### src/rtl/reg_dump_tx.sv
// reg_dump_tx: captures the register-file snapshot on start and streams it as header, data bytes and XOR checksum over valid/ready
module reg_dump_tx #(
  parameter int NUM_REGS = 32,
  parameter int REG_WIDTH = 32,
  parameter logic [7:0] HEADER_BYTE = 8'hA5
) (
  input  logic                          clk,
  input  logic                          reset,
  input  logic                          start,
  input  logic [NUM_REGS*REG_WIDTH-1:0] Registros,
  input  logic                          tx_ready,
  output logic [7:0]                    tx_data,
  output logic                          tx_valid,
  output logic                          busy,
  output logic                          done
);
  localparam int W = NUM_REGS * REG_WIDTH;
  localparam int N = W / 8;
  localparam int CW = N > 1 ? $clog2(N) : 1;
  typedef enum logic [1:0] {IDLE, HEADER, DATA, CHECKSUM} state_t;
  state_t state;
  logic [W-1:0] shadow;
  logic [CW-1:0] cnt;
  logic [7:0] csum;
  // frame sequencer; the shadow shifts left so the next data byte is always in its top 8 bits
  always_ff @(posedge clk) begin
    if (reset) begin
      state <= IDLE;
      shadow <= '0;
      cnt <= '0;
      csum <= '0;
      tx_data <= '0;
      tx_valid <= 1'b0;
      busy <= 1'b0;
      done <= 1'b0;
    end else begin
      done <= 1'b0;
      case (state)
        IDLE: if (start) begin
          shadow <= Registros;
          csum <= '0;
          cnt <= '0;
          tx_data <= HEADER_BYTE;
          tx_valid <= 1'b1;
          busy <= 1'b1;
          state <= HEADER;
        end
        HEADER: if (tx_ready) begin
          tx_data <= shadow[W-1 -: 8];
          shadow <= shadow << 8;
          cnt <= '0;
          state <= DATA;
        end
        DATA: if (tx_ready) begin
          csum <= csum ^ tx_data;
          cnt <= cnt + 1'b1;
          shadow <= shadow << 8;
          tx_data <= cnt == CW'(N - 1) ? csum ^ tx_data : shadow[W-1 -: 8];
          state <= cnt == CW'(N - 1) ? CHECKSUM : DATA;
        end
        CHECKSUM: if (tx_ready) begin
          tx_valid <= 1'b0;
          busy <= 1'b0;
          done <= 1'b1;
          state <= IDLE;
        end
        default: state <= IDLE;
      endcase
    end
  end
endmodule

### config.mk
export PLATFORM = asap7
export DESIGN_NAME = reg_dump_tx
export DESIGN_NICKNAME = d
export VERILOG_FILES = /design/src/rtl/reg_dump_tx.sv
export SDC_FILE = /design/constraint.sdc
export NUM_CORES = 2
export LEC_CHECK = 0
export BUFFER_PORTS_ARGS = -buffer_cell BUFx2_ASAP7_75t_R
export CELL_PAD_IN_SITES_DETAIL_PLACEMENT = 0
export CELL_PAD_IN_SITES_GLOBAL_PLACEMENT = 1
export CORE_MARGIN = 2.5
export CORE_UTILIZATION = 31
export CORNER = BC
export DETAILED_ROUTE_END_ITERATION = 10
export PLACE_DENSITY = 0.7
export SLEW_MARGIN = 20
export SYNTH_ARGS = -nofsm -noshare
export SYNTH_HDL_FRONTEND = slang
export SYNTH_SLANG_ARGS = --single-unit
### constraint.sdc
# times in ps, capacitances in fF
create_clock -name clk -period 670 [get_ports clk]
set_clock_uncertainty 15 [all_clocks]
set_input_delay 67 -clock clk [delete_from_list [all_inputs] [get_ports clk]]
set_output_delay 67 -clock clk [all_outputs]
set_load 3 [all_outputs]
==> results.toml <==
[outcome]
status = "complete, no violations"

[power_and_ir_drop]
powerDensity_nw_per_um2 = 7910
vdd_drop_max_v = 0.00335
p_leak_nw = 496
finalPower_mw = 7.50

[critical_path]
cp.depth = 7
critPathKind = "reg -> reg"
path_max_fanout = 97
slowest_stage = "DFFHQNx1"
slowest_delay_ps = 83
endpoint = "shadow[128]"
r2r_end = "shadow[128]"
crit_path_start = "state[1]"
reg2reg_depth = 7
regToRegSetupSlack_ps = 241
cp.required_ps = 720
critPathTopFamily = "compound AO/OA/AOI/OAI gates"
reg2reg_from = "state[1]"
endpoint_kind = "flip-flop"
crit_chain = "INVx3 > AND3x1 > AO21x2 > BUFx6f > BUFx16f > OA211x2 > AOI211x1"
setup.worst_path.start_class = "flip-flop"
crit_arrival_ps = 479
worst-path-buf-inv = 3

[synth]
yosysUniqueCellTypes = 30
synth-seq-cells = 1051
syn-num-nets = 5859
synth.top_cell.area_share = 0.406
syn_area_per_cell_sq_um = 0.156
synth_seq_area_share = 0.406
synth_top_cell_by_area = "DFFHQNx1"
synthTopCellsByArea = "DFFHQNx1 41%, AOI211x1 24%, OA211x2 16%, NAND2x1 12%, BUFx2 4.6%"
yosysWarningCount = 1
synth_area_sq_um = 754
synth_cells = 4831

[hold_path]
hold_path.class = "in -> reg"
hold-path-cell-count = 4

[floorplanning]
rows = 181
io_pins = 1039
die_w_um = 54.3
die-area_sq_um = 2950
die_h_um = 54.3
initial_core_util = 0.313
coreArea_sq_um = 2410

[drt]
drtPass1Iterations = 4
drtAntennaViolNets = 0
wl_um = 23700
drt-initial-drc-count = 1804
viasPerCell = 7.98
drc = 0
vias = 58800
wl_per_cell_um = 3.22

[sta]
period_minus_slack_ps = 429
max_freq_ghz = 2.33
rsz0062_at_grt = "no"
setup_slack_ps = 241
max_slew_margin = 0.181
tns_ps = 0
finalHoldViolCount = 0
fin_crit_sh = 0.641
slew_violations = 0
setup_viol = 0
hold_slack_ps = 3.06
worstMarginPinSlew_ps = 262

[layout]
finish.utilization = 0.394
nets = 7897
drive_above_1_share = 0.540
fillerInstances = 10500
insertedDiodeCount = 0
syn_to_final_growth_pct = 25.7

[clock_network]
holdBufCountCts = 1191
clock-sinks = 1051
cts_max_level = 2
root_buffer = "BUFx16f"
cts_inserted_buffers = 58
insertion_delay_ps = 89
cts_tree = "built"
cts_resized = 0
cts.path.max_buffers = 3
clk_pin_slew_ps = 15
post-cts-setup-buffers = 0

[placement]
port_buffers = 1038
post-place-ws_ps = 269
post-dp-hpwl_um = 16800
gp_congestion = 0.569

[grt]
overflow = 0
grt_max_degree = 152
track_usage = 0.0913
grt_pass1_vias = 53200
grt_pass1_wl_um = 33700

[run]
maxCapViolCount = 0
==> metal layers <==
metal  share of wire  routed length (um)  vias to the layer above  track usage
M3              0.44               10500                     3425        0.167
M6                 0                   0                       12            0
M7                 0                   0                        -     0.000353
M2              0.38                9070                    32400        0.206
M5             0.065                1540                       14       0.0360
M4              0.11                2620                      750       0.0409
M1                 -                   -                    22200            -
==> kinds of logic after synthesis <==
logic type / count (synthesis) / synth area share
AO/OA/AOI/OAI: 2096 / 0.403
XOR/XNOR: 10 / 0.00213
buffers and inverters: 597 / 0.0634
flip-flops: 1051 / 0.406
AND/OR/NAND/NOR: 1077 / 0.125
==> power by group <==
part | switching, mW | total [mW] | internal [mW] | leakage [nW]
clock network | 0.914 | 2.39 | 1.47 | 34.5
registers | 0.234 | 3.11 | 2.88 | 169
logic | 1.02 | 2.00 | 0.980 | 292
==> cells in the mapped netlist (all sizes together) <==
cell type and count:
AND2 6, AND3 16, AO21 8, AO221 1, AO32 3, AOI21 11, AOI211 1022, AOI221 1
BUF 579, DFFHQN 1051, INV 18, NAND2 1020, NOR2 12, OA21 22, OA211 1021, OAI21 6
OAI22 1, OR2 6, OR3 12, OR4 4, OR5 1, XNOR2 8, XOR2 2
==> metrics by stage <==
| stage | std cells | area (sq um) |
|---|---|---|
| 2_1_floorplan | 4831 | 754 |
| 3_3_place_gp | 5836 | 807 |
| 3_5_place_dp | 5837 | 807 |
| 4_1_cts | 7137 | 929 |
| 5_1_grt | 7371 | 948 |
| 6_report | 7371 | 948 |
==> sequential cells by signal, summed over array words and instances, names as in the netlist <==
register,flops
busy,1
done,1
shadow,1024
cnt,7
state,2
tx_data,8
csum,8
==> cell usage in the layout (no fill, tap or decap), types with 7 or more instances in the layout <==
| cell type | instances |
|---|---|
| BUFx6f | 40 |
| INVx3 | 8 |
| NAND2x1 | 1020 |
| BUFx4f | 7 |
| OA211x2 | 1021 |
| INVx1 | 16 |
| BUFx16f | 12 |
| BUFx3 | 52 |
| AOI211x1 | 1022 |
| DFFHQNx1 | 1051 |
| XNOR2x2 | 8 |
| OA21x2 | 22 |
| BUFx24 | 63 |
| AOI21x1 | 11 |
| AND3x1 | 16 |
| BUFx12 | 13 |
| OR3x1 | 12 |
| NOR2x1 | 12 |
| BUFx2 | 2464 |
==> tightest hold or removal path: cells and delay by family <==
| family | cells | cell delay (ps) |
|---|---|---|
| AOI/OAI and AO/OA | 2 | 24 |
| buffers and inverters | 1 | 12 |
| and+or+nand+nor | 1 | 8 |
==> how the worst min path moves through the flow <==
stage                   start            to  slack (ps)
6_report        Registros[52]    shadow[52]           3
5_1_grt        Registros[749]   shadow[749]       0.002
4_1_cts        Registros[786]   shadow[786]         -13
3_5_place_dp      shadow[216]   shadow[216]          24
3_3_place_gp      shadow[773]   shadow[773]          24
2_1_floorplan    shadow[1000]  shadow[1000]          23
==> cell type report <==
cell class,instances,area (sq um),area share
clock buffer,96,32.9,0.0347
timing repair buffer,2557,193,0.203
tap,453,13.2,0.0139
inverter,18,0.831,0.000877
sequential,1051,306,0.323
clock inverter,13,1.92,0.00203
multi-input combinational,3183,400,0.422
Power figures use the tool's default switching activity.
